==> config.mk <==
export PLATFORM = asap7
export DESIGN_NAME = tx_fifo_axis
export DESIGN_NICKNAME = d
export VERILOG_FILES = /design/src/rtl/tx_fifo_axis.sv
export SDC_FILE = /design/constraint.sdc
export NUM_CORES = 1
export LEC_CHECK = 0
export BUFFER_PORTS_ARGS = -buffer_cell BUFx4_ASAP7_75t_R
export CELL_PAD_IN_SITES_DETAIL_PLACEMENT = 1
export CELL_PAD_IN_SITES_GLOBAL_PLACEMENT = 1
export CORE_MARGIN = 1
export CORE_UTILIZATION = 30
export CORNER = TC
export CTS_CLUSTER_SIZE = 28
export DETAILED_ROUTE_END_ITERATION = 6
export GPL_TIMING_DRIVEN = 0
export PLACE_DENSITY_LB_ADDON = 0.1
export SYNTH_ARGS = -nofsm -noshare
export SYNTH_HDL_FRONTEND = slang
export SYNTH_SLANG_ARGS = --single-unit
==> constraint.sdc <==
# times in ps, capacitances in fF
create_clock -name clk -period 500 [get_ports clk]
set_input_delay 25 -clock clk [delete_from_list [all_inputs] [get_ports clk]]
set_output_delay 25 -clock clk [all_outputs]
set_load 2 [all_outputs]
==> src/rtl/tx_fifo_axis.sv <==
// AXI4-Lite register-fed transmit FIFO emitting words on an AXI4-Stream master.
// Words written to TXDATA/TXLAST are queued first-word-fall-through; STATUS and CTRL give level, flush and overflow control.
`timescale 1ns/1ps
module tx_fifo_axis #(
    parameter int DATA_WIDTH = 32,
    parameter int DEPTH      = 16,
    parameter int ADDR_WIDTH = 4
) (
    input  logic                  clk,
    input  logic                  rst_n,
    input  logic [ADDR_WIDTH-1:0] s_axi_awaddr,
    input  logic                  s_axi_awvalid,
    output logic                  s_axi_awready,
    input  logic [DATA_WIDTH-1:0] s_axi_wdata,
    input  logic [3:0]            s_axi_wstrb,
    input  logic                  s_axi_wvalid,
    output logic                  s_axi_wready,
    output logic [1:0]            s_axi_bresp,
    output logic                  s_axi_bvalid,
    input  logic                  s_axi_bready,
    input  logic [ADDR_WIDTH-1:0] s_axi_araddr,
    input  logic                  s_axi_arvalid,
    output logic                  s_axi_arready,
    output logic [DATA_WIDTH-1:0] s_axi_rdata,
    output logic [1:0]            s_axi_rresp,
    output logic                  s_axi_rvalid,
    input  logic                  s_axi_rready,
    output logic [DATA_WIDTH-1:0] m_axis_tdata,
    output logic                  m_axis_tlast,
    output logic                  m_axis_tvalid,
    input  logic                  m_axis_tready,
    output logic                  overflow
);

    localparam int PW = $clog2(DEPTH);
    localparam int CW = PW + 1;

    localparam logic [1:0] RESP_OKAY   = 2'b00;
    localparam logic [1:0] RESP_SLVERR = 2'b10;

    localparam logic [1:0] REG_TXDATA = 2'd0;
    localparam logic [1:0] REG_TXLAST = 2'd1;
    localparam logic [1:0] REG_STATUS = 2'd2;
    localparam logic [1:0] REG_CTRL   = 2'd3;

    typedef enum logic [0:0] {W_IDLE = 1'b0, W_RESP = 1'b1} w_state_e;
    typedef enum logic [0:0] {R_IDLE = 1'b0, R_DATA = 1'b1} r_state_e;

    w_state_e w_state_q, w_state_d;
    r_state_e r_state_q, r_state_d;

    logic                  en_q;
    logic                  bvalid_q, bvalid_d;
    logic [1:0]            bresp_q, bresp_d;
    logic                  rvalid_q, rvalid_d;
    logic [DATA_WIDTH-1:0] rdata_q, rdata_d;

    logic [DATA_WIDTH:0]   mem_q [DEPTH];
    logic [PW-1:0]         wr_ptr_q, wr_ptr_d;
    logic [PW-1:0]         rd_ptr_q, rd_ptr_d;
    logic [CW-1:0]         count_q, count_d;
    logic                  ovf_q, ovf_d;

    logic                  aw_hs_s;
    logic                  ar_hs_s;
    logic [1:0]            wsel_s;
    logic [1:0]            rsel_s;
    logic                  full_s;
    logic                  empty_s;
    logic                  push_req_s;
    logic                  push_ok_s;
    logic                  ovf_evt_s;
    logic                  ctrl_wr_s;
    logic                  flush_s;
    logic                  clr_ovf_s;
    logic                  pop_s;
    logic [31:0]           count_ext_s;
    logic [DATA_WIDTH-1:0] status_s;
    logic [DATA_WIDTH-1:0] rd_word_s;
    logic                  unused_s;

    assign unused_s = ^{s_axi_wstrb, s_axi_awaddr, s_axi_araddr};

    // Ready strobes are combinational on the handshake, so en_q holds them low through and just after reset
    assign aw_hs_s = en_q & (w_state_q == W_IDLE) & s_axi_awvalid & s_axi_wvalid;
    assign ar_hs_s = en_q & (r_state_q == R_IDLE) & s_axi_arvalid & ~rvalid_q;
    assign wsel_s  = s_axi_awaddr[3:2];
    assign rsel_s  = s_axi_araddr[3:2];

    assign full_s     = (count_q == CW'(DEPTH));
    assign empty_s    = (count_q == '0);
    assign push_req_s = aw_hs_s & ((wsel_s == REG_TXDATA) | (wsel_s == REG_TXLAST));
    assign push_ok_s  = push_req_s & ~full_s;
    assign ovf_evt_s  = push_req_s & full_s;
    assign ctrl_wr_s  = aw_hs_s & (wsel_s == REG_CTRL);
    assign flush_s    = ctrl_wr_s & s_axi_wdata[0];
    assign clr_ovf_s  = ctrl_wr_s & s_axi_wdata[1];
    assign pop_s      = ~empty_s & m_axis_tready;

    assign s_axi_awready = aw_hs_s;
    assign s_axi_wready  = aw_hs_s;
    assign s_axi_arready = ar_hs_s;
    assign s_axi_bvalid  = bvalid_q;
    assign s_axi_bresp   = bresp_q;
    assign s_axi_rvalid  = rvalid_q;
    assign s_axi_rdata   = rdata_q;
    assign s_axi_rresp   = RESP_OKAY;

    assign m_axis_tvalid = ~empty_s;
    assign m_axis_tdata  = mem_q[rd_ptr_q][DATA_WIDTH-1:0];
    assign m_axis_tlast  = mem_q[rd_ptr_q][DATA_WIDTH];
    assign overflow      = ovf_q;

    // STATUS word; level field holds the low 8 bits of the count
    always_comb begin
        count_ext_s    = 32'(count_q);
        status_s       = '0;
        status_s[0]    = empty_s;
        status_s[1]    = full_s;
        status_s[2]    = ovf_q;
        status_s[15:8] = count_ext_s[7:0];
    end

    // Read-data mux: only STATUS returns content
    always_comb begin
        rd_word_s = '0;
        case (rsel_s)
            REG_STATUS: rd_word_s = status_s;
            default:    rd_word_s = '0;
        endcase
    end

    // Write-channel FSM next state and B response
    always_comb begin
        w_state_d = w_state_q;
        bvalid_d  = bvalid_q;
        bresp_d   = bresp_q;
        case (w_state_q)
            W_IDLE: begin
                if (aw_hs_s) begin
                    w_state_d = W_RESP;
                    bvalid_d  = 1'b1;
                    bresp_d   = ovf_evt_s ? RESP_SLVERR : RESP_OKAY;
                end else begin
                    w_state_d = W_IDLE;
                end
            end
            W_RESP: begin
                if (s_axi_bready) begin
                    w_state_d = W_IDLE;
                    bvalid_d  = 1'b0;
                end else begin
                    w_state_d = W_RESP;
                end
            end
            default: begin
                w_state_d = W_IDLE;
                bvalid_d  = 1'b0;
                bresp_d   = RESP_OKAY;
            end
        endcase
    end

    // Read-channel FSM next state and R data capture
    always_comb begin
        r_state_d = r_state_q;
        rvalid_d  = rvalid_q;
        rdata_d   = rdata_q;
        case (r_state_q)
            R_IDLE: begin
                if (ar_hs_s) begin
                    r_state_d = R_DATA;
                    rvalid_d  = 1'b1;
                    rdata_d   = rd_word_s;
                end else begin
                    r_state_d = R_IDLE;
                end
            end
            R_DATA: begin
                if (s_axi_rready) begin
                    r_state_d = R_IDLE;
                    rvalid_d  = 1'b0;
                end else begin
                    r_state_d = R_DATA;
                end
            end
            default: begin
                r_state_d = R_IDLE;
                rvalid_d  = 1'b0;
                rdata_d   = '0;
            end
        endcase
    end

    // FIFO pointer/count/overflow next state; flush discards a same-cycle pop
    always_comb begin
        wr_ptr_d = wr_ptr_q;
        rd_ptr_d = rd_ptr_q;
        count_d  = count_q;
        if (flush_s) begin
            wr_ptr_d = '0;
            rd_ptr_d = '0;
            count_d  = '0;
        end else begin
            wr_ptr_d = wr_ptr_q + PW'(push_ok_s);
            rd_ptr_d = rd_ptr_q + PW'(pop_s);
            count_d  = count_q + CW'(push_ok_s) - CW'(pop_s);
        end
        if (ovf_evt_s) begin
            ovf_d = 1'b1;
        end else if (clr_ovf_s) begin
            ovf_d = 1'b0;
        end else begin
            ovf_d = ovf_q;
        end
    end

    // Control and status registers
    always_ff @(posedge clk or negedge rst_n) begin
        if (!rst_n) begin
            en_q      <= 1'b0;
            w_state_q <= W_IDLE;
            r_state_q <= R_IDLE;
            bvalid_q  <= 1'b0;
            bresp_q   <= RESP_OKAY;
            rvalid_q  <= 1'b0;
            rdata_q   <= '0;
            wr_ptr_q  <= '0;
            rd_ptr_q  <= '0;
            count_q   <= '0;
            ovf_q     <= 1'b0;
        end else begin
            en_q      <= 1'b1;
            w_state_q <= w_state_d;
            r_state_q <= r_state_d;
            bvalid_q  <= bvalid_d;
            bresp_q   <= bresp_d;
            rvalid_q  <= rvalid_d;
            rdata_q   <= rdata_d;
            wr_ptr_q  <= wr_ptr_d;
            rd_ptr_q  <= rd_ptr_d;
            count_q   <= count_d;
            ovf_q     <= ovf_d;
        end
    end

    // Storage array; entries carry {tlast, data}
    always_ff @(posedge clk or negedge rst_n) begin
        if (!rst_n) begin
            for (int i = 0; i < DEPTH; i++) begin
                mem_q[i] <= '0;
            end
        end else if (push_ok_s) begin
            mem_q[wr_ptr_q] <= {(wsel_s == REG_TXLAST), s_axi_wdata};
        end else begin
            mem_q[wr_ptr_q] <= mem_q[wr_ptr_q];
        end
    end

endmodule

==> results.sh, run 1 <==
export IMPL_outcome="finished clean"
export IMPL_syn_cell_area_sq_um=534
export IMPL_core_sq_mm=0.00176
export IMPL_wl_mm=23.5
export IMPL_syn_area_per_cell_sq_um=0.130
export IMPL_m4_length_mm=2.25
export IMPL_multi_input_area_sq_um=265
export IMPL_dpl_cell_count=5130
export IMPL_syn_inst=4094
export IMPL_finalSetupViolCount=0
export IMPL_hold_viol=0
export IMPL_crit_required_ps=475
export IMPL_rsz0062_at_grt="yes"
export IMPL_clk_path_buf_depth=3
export IMPL_end_kind="output pin"
export IMPL_die_w_microns=44.2
export IMPL_p_per_area_mw_per_mm2=16600
export IMPL_area_delta_synth_final_pct=13.1
export IMPL_grt_max_degree=102
export IMPL_timing_final_ws_setup_ps=9.81
export IMPL_first_global_vias=39600
export IMPL_cpMostUsedCell="AO21x1"
export IMPL_cts_buffers=39
export IMPL_power_mw=10.0
export IMPL_ios=128
export IMPL_cap_violations=0
export IMPL_viasPerCell=8.92
export IMPL_fin_util_pct=34.2
export IMPL_synth_top_area_share_pct=39.5
export IMPL_worst_setup_path_start_kind="flip-flop"
export IMPL_path_cells="BUFx3 > BUFx6f > BUFx4f > NOR2x1 > AO21x1 > AO21x1 > OA21x2 > AO21x1 > BUFx4"
export IMPL_fillers=10400
export IMPL_yosysWarnings=1
export IMPL_clk_latency_ps=106
export IMPL_nets=4936
export IMPL_dp_slack_ps=68.5
export IMPL_cts_clk_slew_worst_paths_ps=16
export IMPL_slew_viol_final=0
export IMPL_register_area_sq_um=211
export IMPL_dp_hpwl_mm=17.1
export IMPL_hp_class="in -> async"
export IMPL_cp_arrival_ps=465
export IMPL_slowest_delay_ps=61
export IMPL_die_y_microns=44.2
export IMPL_period_needed_ps=490
export IMPL_drt_first_pass_iters=5
export IMPL_synth_area_leaders="DFFASRHQNx1, OA211x2, NAND2x1"
export IMPL_whs_ps=3.66
export IMPL_m2_length_mm=9.17
export IMPL_drc_errors=0
export IMPL_ys_ff_latch=556
export IMPL_synthArstFlopShare_pct=100
export IMPL_fin_cells=5300
export IMPL_tns_ps=0
export IMPL_row_count=155
export IMPL_fin_area_sq_um=604
export IMPL_tightestPinTransition_ps=288
export IMPL_antenna_cells=0
export IMPL_cts_htree_levels=2
export IMPL_slew_headroom_pct=10.2
export IMPL_post_dp_cell_area_sq_um=579
export IMPL_ir_drop_uv=4260
export IMPL_wl_m3_mm=11.5
export IMPL_fmax_ghz=2.04
export IMPL_die_area_sq_mm=0.00195
export IMPL_synth_top_area_cell="DFFASRHQNx1"
export IMPL_cts_sinks=556
export IMPL_wl_per_cell_microns=4.44
export IMPL_postRouteAntennaNets=0
export IMPL_finalCritPeriodShare_pct=98.0
export IMPL_via_count=47300
export IMPL_clock_root_buffer="BUFx8"
export IMPL_drive_gt1_share_pct=31.7
export IMPL_cts_setup_buffers=0
export IMPL_drtIter0Drc=1322
export IMPL_clock_skew_ps=11.5
export IMPL_initial_core_util_pct=30.3
export IMPL_cts_tree="done"
export IMPL_ys_seq_area_share_pct=39.5
export IMPL_track_usage_pct=13.9
export IMPL_numPortBuffers=60
export IMPL_grt_ovfl_total=0
export IMPL_worst_setup_path_type="reg -> out"
export IMPL_critPathSlowestCell="DFFASRHQNx1"
export IMPL_yosysUniqueCellTypes=34
export IMPL_ys_dominant_reg_cell="DFFASRHQNx1"
export IMPL_place_congestion=0.611
export IMPL_layout_commonest_cell="NAND2x1"
export IMPL_final_cell_mix="NAND2x1, TIEHIx1, DFFASRHQNx1, BUFx2, OA211x2"
export IMPL_timing_critical_path_fanout_max=10
export IMPL_grt_pass1_wl_mm=30.9
export IMPL_p_leak_nw=419
## report_power, final
part,switching [mW],internal [mW],leakage (nW)
Sequential,0.469,2.07,92.8
Combinational,3.51,2.83,302
Clock,0.550,0.610,23.5
Total,4.53,5.51,419
## cell usage after synthesis (all sizes together) (33+ instances only)
cell type,n
NAND2,646
DFFASRHQN,556
OA211,497
BUF,481
INV,462
AND3,308
OA21,296
AO221,256
AO21,227
OR3,174
NOR2,36
OR4,36
AND2,33
AO32,33
## final timing paths
path,from,to,slack (ps),cells past startpoint
min reg2reg,s_axi_rdata[8],s_axi_rdata[8],57,1
min,rst_n,mem_q[139],4,4
min in group clk,s_axi_wdata[4],mem_q[466],13,5
max in group asynchronous,rst_n,mem_q[120],179,6
max reg2reg,wr_ptr_q[0],mem_q[112],52,8
max,rd_ptr_q[1],m_axis_tdata[10],10,9
## final cells by class
class | count | share of cell area, %
Tie cell | 584 | 4.23
Inverter | 462 | 3.35
Clock buffer | 57 | 2.40
Sequential cell | 556 | 34.9
Multi-Input combinational cell | 2593 | 43.8
Buffer | 481 | 6.47
Tap cell | 388 | 1.87
Timing Repair Buffer | 166 | 2.74
Clock inverter | 13 | 0.181
## timing repair
item / 4_1_cts / 5_1_grt
resized for setup: 33 / 26
endpoints found under the setup margin: 33 / 25
hold buffers: 99 / 0
hold endpoints to repair: 591 / 0
cloned: 0 / 0
## flip-flops by register name, summed over array words and instances, names as in the netlist
| signal | flops |
|---|---|
| overflow | 1 |
| rd_ptr_q | 4 |
| s_axi_rdata | 8 |
| s_axi_bresp | 1 |
| s_axi_rvalid | 1 |
| r_state_q | 1 |
| wr_ptr_q | 4 |
| count_q | 5 |
| en_q | 1 |
| mem_q | 528 |
| s_axi_bvalid | 1 |
| w_state_q | 1 |
## kinds of logic (layout without fill, tap and decap cells)
family	count (synthesis)	count (layout)	share of synthesized area (%)
compound gates	1341	1341	28.8
xor+xnor	7	7	0.210
buf+inv	943	1179	10.9
flops	556	556	39.5
other cells	2	584	0.0164
simple gates	1244	1244	20.6
fa+ha+maj	1	1	0.0382
## critical path: cells and delay by family (launching register included)
| family | cells | cell delay [ps] |
|---|---|---|
| compound gates | 4 | 116 |
| buf+inv | 4 | 141 |
| simple gates | 1 | 16 |
| flops | 1 | 61 |
## routing by layer
layer  track usage [%]  up-vias  part of all wire [%]
M7              0.0170        -                 0.034
M6               0.170        6                  0.14
M5                2.45       18                   2.5
M4                4.47      349                   9.6
M3                28.7     2983                    49
M2                32.1    28500                    39
M1                   -    15400                     -
No activity file was read; power rests on OpenSTA's default activity.
==> run 2, diff against run 1 <==
--- a/config.mk
+++ b/config.mk
@@ -8,7 +8,8 @@
 export BUFFER_PORTS_ARGS = -buffer_cell BUFx4_ASAP7_75t_R
 export CELL_PAD_IN_SITES_DETAIL_PLACEMENT = 1
 export CELL_PAD_IN_SITES_GLOBAL_PLACEMENT = 1
-export CORE_MARGIN = 1
+export CORE_ASPECT_RATIO = 0.5
+export CORE_MARGIN = 0.75
 export CORE_UTILIZATION = 30
 export CORNER = TC
 export CTS_CLUSTER_SIZE = 28
==> results.sh, run 2 (same netlist as run 1, synthesis figures left out) <==
export IMPL_numPortBuffers=60
export IMPL_cts_buffers=34
export IMPL_end_kind="output pin"
export IMPL_path_cells="BUFx2 > BUFx2 > BUFx2 > OA211x2 > OR3x1 > AND3x1 > AO21x1 > BUFx4"
export IMPL_track_usage_pct=14.7
export IMPL_first_global_vias=40900
export IMPL_drive_gt1_share_pct=31.3
export IMPL_drt_first_pass_iters=5
export IMPL_p_per_area_mw_per_mm2=17000
export IMPL_viasPerCell=9.33
export IMPL_die_y_microns=31.3
export IMPL_worst_setup_path_start_kind="flip-flop"
export IMPL_outcome="finished clean"
export IMPL_cts_clk_slew_worst_paths_ps=20
export IMPL_grt_pass1_wl_mm=32.1
export IMPL_timing_critical_path_fanout_max=10
export IMPL_reg2reg_slack_ps=37
export IMPL_m2_length_mm=9.63
export IMPL_drc_errors=0
export IMPL_cpMostUsedCell="BUFx2"
export IMPL_drtIter0Drc=1475
export IMPL_critPathSlowestCell="OA211x2"
export IMPL_final_cell_mix="NAND2x1, TIEHIx1, DFFASRHQNx1, BUFx2, OA211x2"
export IMPL_die_area_sq_mm=0.00192
export IMPL_crit_required_ps=475
export IMPL_r2r_end="mem_q[463]"
export IMPL_largest_register="mem_q"
export IMPL_finalCritPeriodShare_pct=98.5
export IMPL_slew_headroom_pct=0.818
export IMPL_row_count=110
export IMPL_grt_ovfl_total=0
export IMPL_holdPathEnd="r_state_q"
export IMPL_r2r_start="wr_ptr_q[0]"
export IMPL_area_delta_synth_final_pct=13.0
export IMPL_layout_commonest_cell="NAND2x1"
export IMPL_clk_latency_ps=95
export IMPL_ios=128
export IMPL_power_mw=10.3
export IMPL_core_sq_mm=0.00177
export IMPL_wl_m3_mm=10.8
export IMPL_tightestPinTransition_ps=317
export IMPL_worst_path_stages=8
export IMPL_worst_setup_path_type="reg -> out"
export IMPL_largest_reg_flops=528
export IMPL_cts_tree="done"
export IMPL_cp_top_family="buffers and inverters"
export IMPL_ir_drop_uv=4720
export IMPL_wl_per_cell_microns=4.69
export IMPL_place_congestion=0.607
export IMPL_wl_mm=24.4
export IMPL_postRouteAntennaNets=0
export IMPL_clock_skew_ps=12.1
export IMPL_cts_htree_levels=2
export IMPL_cp_num_buf_inv=4
export IMPL_clock_root_buffer="BUFx16f"
export IMPL_nets=4909
export IMPL_crit_start="rd_ptr_q[0]"
export IMPL_hp_start="s_axi_arvalid"
export IMPL_fin_util_pct=34.1
export IMPL_die_w_microns=61.2
export IMPL_fmax_ghz=2.03
export IMPL_p_leak_nw=422
export IMPL_dp_hpwl_mm=17.6
export IMPL_slowest_delay_ps=58
export IMPL_clk_path_buf_depth=3
export IMPL_finalSetupViolCount=0
export IMPL_cp_arrival_ps=467
export IMPL_slew_viol_final=0
export IMPL_via_count=48600
export IMPL_hold_viol=0
export IMPL_cts_setup_buffers=0
export IMPL_hold_path_depth=6
export IMPL_rsz0062_at_grt="yes"
export IMPL_antenna_cells=0
export IMPL_grt_max_degree=99
export IMPL_hp_class="in -> reg"
export IMPL_period_needed_ps=492
export IMPL_rr_worst_depth=7
export IMPL_cap_violations=0
export IMPL_initial_core_util_pct=30.1
export IMPL_cts_sinks=556
export IMPL_m4_length_mm=3.68
-- run 2: layout make-up --
cell class	count	area (sq um)
Tap cell	332	9.68
Buffer	481	38.4
Tie cell	584	25.5
Timing Repair Buffer	144	15.0
Clock inverter	8	0.744
Inverter	462	20.2
Multi-Input combinational cell	2593	265
Clock buffer	52	17.9
Fill cell	10400	1170
Sequential cell	556	211
-- run 2: worst max-delay path by stage --
stage | endpoint | slack (ps)
2_1_floorplan | count_q[4] | 129
3_3_place_gp | mem_q[173] | -241
3_5_place_dp | m_axis_tdata[14] | 63
4_1_cts | m_axis_tdata[14] | 4
5_1_grt | m_axis_tdata[14] | -0.2
6_report | m_axis_tdata[14] | 8
-- run 2: per-stage QoR --
| step | cell area [sq um] | setup WS [ps] | hold WS (ps) | TNS (ps) | cells |
|---|---|---|---|---|---|
| floorplan | 559 | 129 | 3.84 | 0 | 4676 |
| CTS | 602 | 4.27 | 0.0703 | 0 | 5210 |
| finish | 603 | 7.54 | 13.4 | 0 | 5212 |
| global placement | 575 | -241 | 45.3 | -67953 | 5068 |
| detailed placement | 577 | 63.3 | 42.8 | 0 | 5073 |
| global route | 603 | -0.155 | 8.82 | -0.155 | 5212 |
-- run 2: what timing repair did --
| item | 4_1_cts | 5_1_grt |
|---|---|---|
| pin swaps | 0 | 0 |
| hold endpoints to repair | 369 | 0 |
| hold buffers | 77 | 0 |
| endpoints found under the setup margin | 33 | 6 |
-- run 2: worst register-to-register path: cells and delay by family (launching register included) --
kind / cells / stage delay (ps)
AND/OR/NAND/NOR: 2 / 120
AO/OA/AOI/OAI: 1 / 41
buffers and inverters: 4 / 185
flip-flops: 1 / 95
-- run 2: power by group --
group / switching, mW / internal (mW)
registers: 0.474 / 2.06
logic: 3.59 / 2.81
clock network: 0.535 / 0.802
total: 4.60 / 5.68
-- run 2: per-layer routing --
layer	up-vias	track usage, %	share of wire [%]
M2	29000	35.1	39
M3	3946	27.6	44
M7	-	0	0
M4	306	8.27	15
M5	12	1.22	1.3
M6	0	0.0905	0.094
M1	15300	-	-
==> run 3, diff against run 2 <==
--- a/config.mk
+++ b/config.mk
@@ -5,12 +5,13 @@
 export SDC_FILE = /design/constraint.sdc
 export NUM_CORES = 1
 export LEC_CHECK = 0
+export ABC_AREA = 1
 export BUFFER_PORTS_ARGS = -buffer_cell BUFx4_ASAP7_75t_R
 export CELL_PAD_IN_SITES_DETAIL_PLACEMENT = 1
 export CELL_PAD_IN_SITES_GLOBAL_PLACEMENT = 1
 export CORE_ASPECT_RATIO = 0.5
 export CORE_MARGIN = 0.75
-export CORE_UTILIZATION = 30
+export CORE_UTILIZATION = 50
 export CORNER = TC
 export CTS_CLUSTER_SIZE = 28
 export DETAILED_ROUTE_END_ITERATION = 6
==> results.sh, run 3 <==
export IMPL_final_cell_mix="AO21x1, OAI21x1, TIEHIx1, DFFASRHQNx1, BUFx2"
export IMPL_internal_power_mw=5.41
export IMPL_cts_tree="done"
export IMPL_layout_commonest_cell="AO21x1"
export IMPL_timing_critical_path_fanout_max=10
export IMPL_largest_register="mem_q"
export IMPL_slew_headroom_pct=-4.85
export IMPL_crit_required_ps=475
export IMPL_yosysWarnings=1
export IMPL_period_needed_ps=500
export IMPL_die_y_microns=25.2
export IMPL_drc_errors=0
export IMPL_hp_class="in -> reg"
export IMPL_ir_drop_uv=7260
export IMPL_viasPerCell=10.4
export IMPL_p_leak_nw=434
export IMPL_synth_area_leaders="DFFASRHQNx1, AO21x1, OAI21x1"
export IMPL_synth_top_area_cell="DFFASRHQNx1"
export IMPL_clockPowerShare_pct=10.3
export IMPL_via_count=54400
export IMPL_place_congestion=0.710
export IMPL_die_area_sq_mm=0.00123
export IMPL_numPortBuffers=92
export IMPL_rsz0062_at_grt="no"
export IMPL_switching_share_pct=52.0
export IMPL_r2r_end="count_q[4]"
export IMPL_violations="slew limit"
export IMPL_drive_gt1_share_pct=16.4
export IMPL_syn_area_per_cell_sq_um=0.134
export IMPL_grt_pass1_wl_mm=35.2
export IMPL_largest_reg_flops=528
export IMPL_cap_violations=0
export IMPL_hold_viol=0
export IMPL_cts_buffers=29
export IMPL_ys_seq_area_share_pct=37.5
export IMPL_tightestPinTransition_ps=336
export IMPL_fmax_ghz=2.00
export IMPL_initial_core_util_pct=50.5
export IMPL_first_global_vias=44700
export IMPL_holdPathEnd="mem_q[178]"
export IMPL_syn_inst=4189
export IMPL_synth_common_cells="AO21x1, OAI21x1, DFFASRHQNx1, BUFx2, OAI22x1"
export IMPL_ys_ff_latch=556
export IMPL_r2r_start="count_q[2]"
export IMPL_grt_max_degree=111
export IMPL_row_count=87
export IMPL_drt_first_pass_iters=6
export IMPL_clock_skew_ps=11.6
export IMPL_power_frac_comb_pct=65.5
export IMPL_synth_top_area_share_pct=37.5
export IMPL_ys_dominant_reg_cell="DFFASRHQNx1"
export IMPL_cts_htree_levels=1
export IMPL_ios=128
export IMPL_die_w_microns=48.9
export IMPL_reg2reg_slack_ps=8
export IMPL_clk_latency_ps=100
export IMPL_synthArstFlopShare_pct=100
export IMPL_finalSetupViolCount=0
export IMPL_whs_ps=5.18
export IMPL_wl_per_cell_microns=5.22
export IMPL_switchingPower_mw=5.86
export IMPL_yosysUniqueCellTypes=35
export IMPL_fin_cells=5210
export IMPL_hp_start="s_axi_wdata[13]"
export IMPL_area_delta_synth_final_pct=11.5
export IMPL_clk_path_buf_depth=3
export IMPL_synth_most_common_cell="AO21x1"
export IMPL_cts_sinks=556
export IMPL_nets=5025
export IMPL_clock_root_buffer="BUFx16f"
export IMPL_end_kind="output pin"
export IMPL_dpl_cell_count=5086
export IMPL_cts_clk_slew_worst_paths_ps=19
export IMPL_syn_cell_area_sq_um=562
export IMPL_drtIter0Drc=1534
export IMPL_p_seq_share_pct=24.2
export IMPL_track_usage_pct=25.5
export IMPL_core_sq_mm=0.00111
export IMPL_cp_arrival_ps=475
export IMPL_slew_viol_final=23
export IMPL_hold_path_depth=5
export IMPL_wl_mm=27.2
export IMPL_worst_setup_path_start_kind="flip-flop"
export IMPL_antenna_cells=0
export IMPL_postRouteAntennaNets=0
export IMPL_finalCritPeriodShare_pct=99.9
export IMPL_p_per_area_mw_per_mm2=18000
export IMPL_grt_ovfl_total=0
export IMPL_outcome="complete, but fails checks"
export IMPL_rr_worst_depth=13
export IMPL_worst_setup_path_type="reg -> out"
export IMPL_dp_hpwl_mm=18.8
-- run 3: area by class of cell --
type / count / area [sq um]
plain buffers: 494 / 41.4
clock buffers: 46 / 14.8
clock inverters: 5 / 0.408
fillers: 8050 / 487
inverters: 187 / 8.30
multi-input cells: 2950 / 302
flip-flops and latches: 556 / 211
well taps: 218 / 6.36
tie cells: 584 / 25.5
repair buffers: 170 / 17.5
-- run 3: power by group through the flow --
| stage | clock network [mW] | logic [mW] | registers [mW] |
|---|---|---|---|
| floorplan | 0 | 5.39 | 2.63 |
| global placement | 0 | 6.96 | 2.74 |
| detailed placement | 0 | 7.06 | 2.74 |
| CTS | 1.14 | 7.09 | 2.71 |
| global route | 1.18 | 7.38 | 2.75 |
| finish | 1.16 | 7.39 | 2.73 |
-- run 3: worst max path at each step --
| stage | start | endpoint | slack, ps | cells after the start |
|---|---|---|---|---|
| after floorplan | count_q[2] | count_q[4] | 93 | 13 |
| after detailed placement | count_q[2] | count_q[4] | 21 | 13 |
| final | rd_ptr_q[0] | m_axis_tdata[18] | 0.4 | 9 |
| after global placement | rst_n | mem_q[186] | -182 | 1 |
| after CTS | rd_ptr_q[1] | m_axis_tdata[23] | 3 | 8 |
| after global routing | rd_ptr_q[0] | m_axis_tdata[8] | 3 | 9 |
-- run 3: cells by family (layout without fill, tap and decap cells) --
family / count (synthesis) / in the layout / share of synthesized area, %
AOI/OAI and AO/OA: 2596 / 2596 / 47.2
DFF: 556 / 556 / 37.5
and+or+nand+nor: 349 / 349 / 6.35
buffers and inverters: 681 / 902 / 8.82
other: 2 / 584 / 0.0156
adders and majority gates: 1 / 1 / 0.0363
xor gates and xnor gates: 4 / 4 / 0.114
-- run 3: repair_timing --
| action | CTS | global route |
|---|---|---|
| hold buffers | 72 | 0 |
| setup endpoints to repair | 17 | 5 |
| cloned | 0 | 0 |
| setup buffers | 0 | 0 |
| endpoints found under the hold margin | 422 | 0 |
-- run 3: layer usage --
| metal | up-vias | wire (microns) | GRT usage (%) |
|---|---|---|---|
| M7 | - | 13 | 0.0721 |
| M6 | 6 | 174 | 0.543 |
| M5 | 128 | 1180 | 6.40 |
| M4 | 945 | 7020 | 19.2 |
| M3 | 7650 | 11400 | 45.4 |
| M2 | 29800 | 7360 | 55.5 |
| M1 | 15800 | - | - |
-- run 3: metrics by stage --
| step | util, % | power [mW] | TNS, ps | worst slack [ps] | instance area (sq um) |
|---|---|---|---|---|---|
| global placement | 54.2 | 9.70 | -48662 | -182 | 604 |
| detailed placement | 54.4 | 9.80 | 0 | 21.4 | 606 |
| floorplan | - | 8.02 | 0 | 92.9 | 588 |
| finish | 56.3 | 11.3 | 0 | 0.378 | 627 |
| global route | 56.3 | 11.3 | 0 | 2.52 | 627 |
| CTS | 56.3 | 10.9 | 0 | 2.59 | 626 |
-- run 3: worst max-delay path, cell delays in order, from the launching register on --
cell	delay [ps]
DFFASRHQNx1	57
BUFx2	38
INVx2	26
BUFx2	53
BUFx2	73
AOI21x1	23
OAI21x1	16
AO21x1	28
OAI21x1	14
BUFx4	33
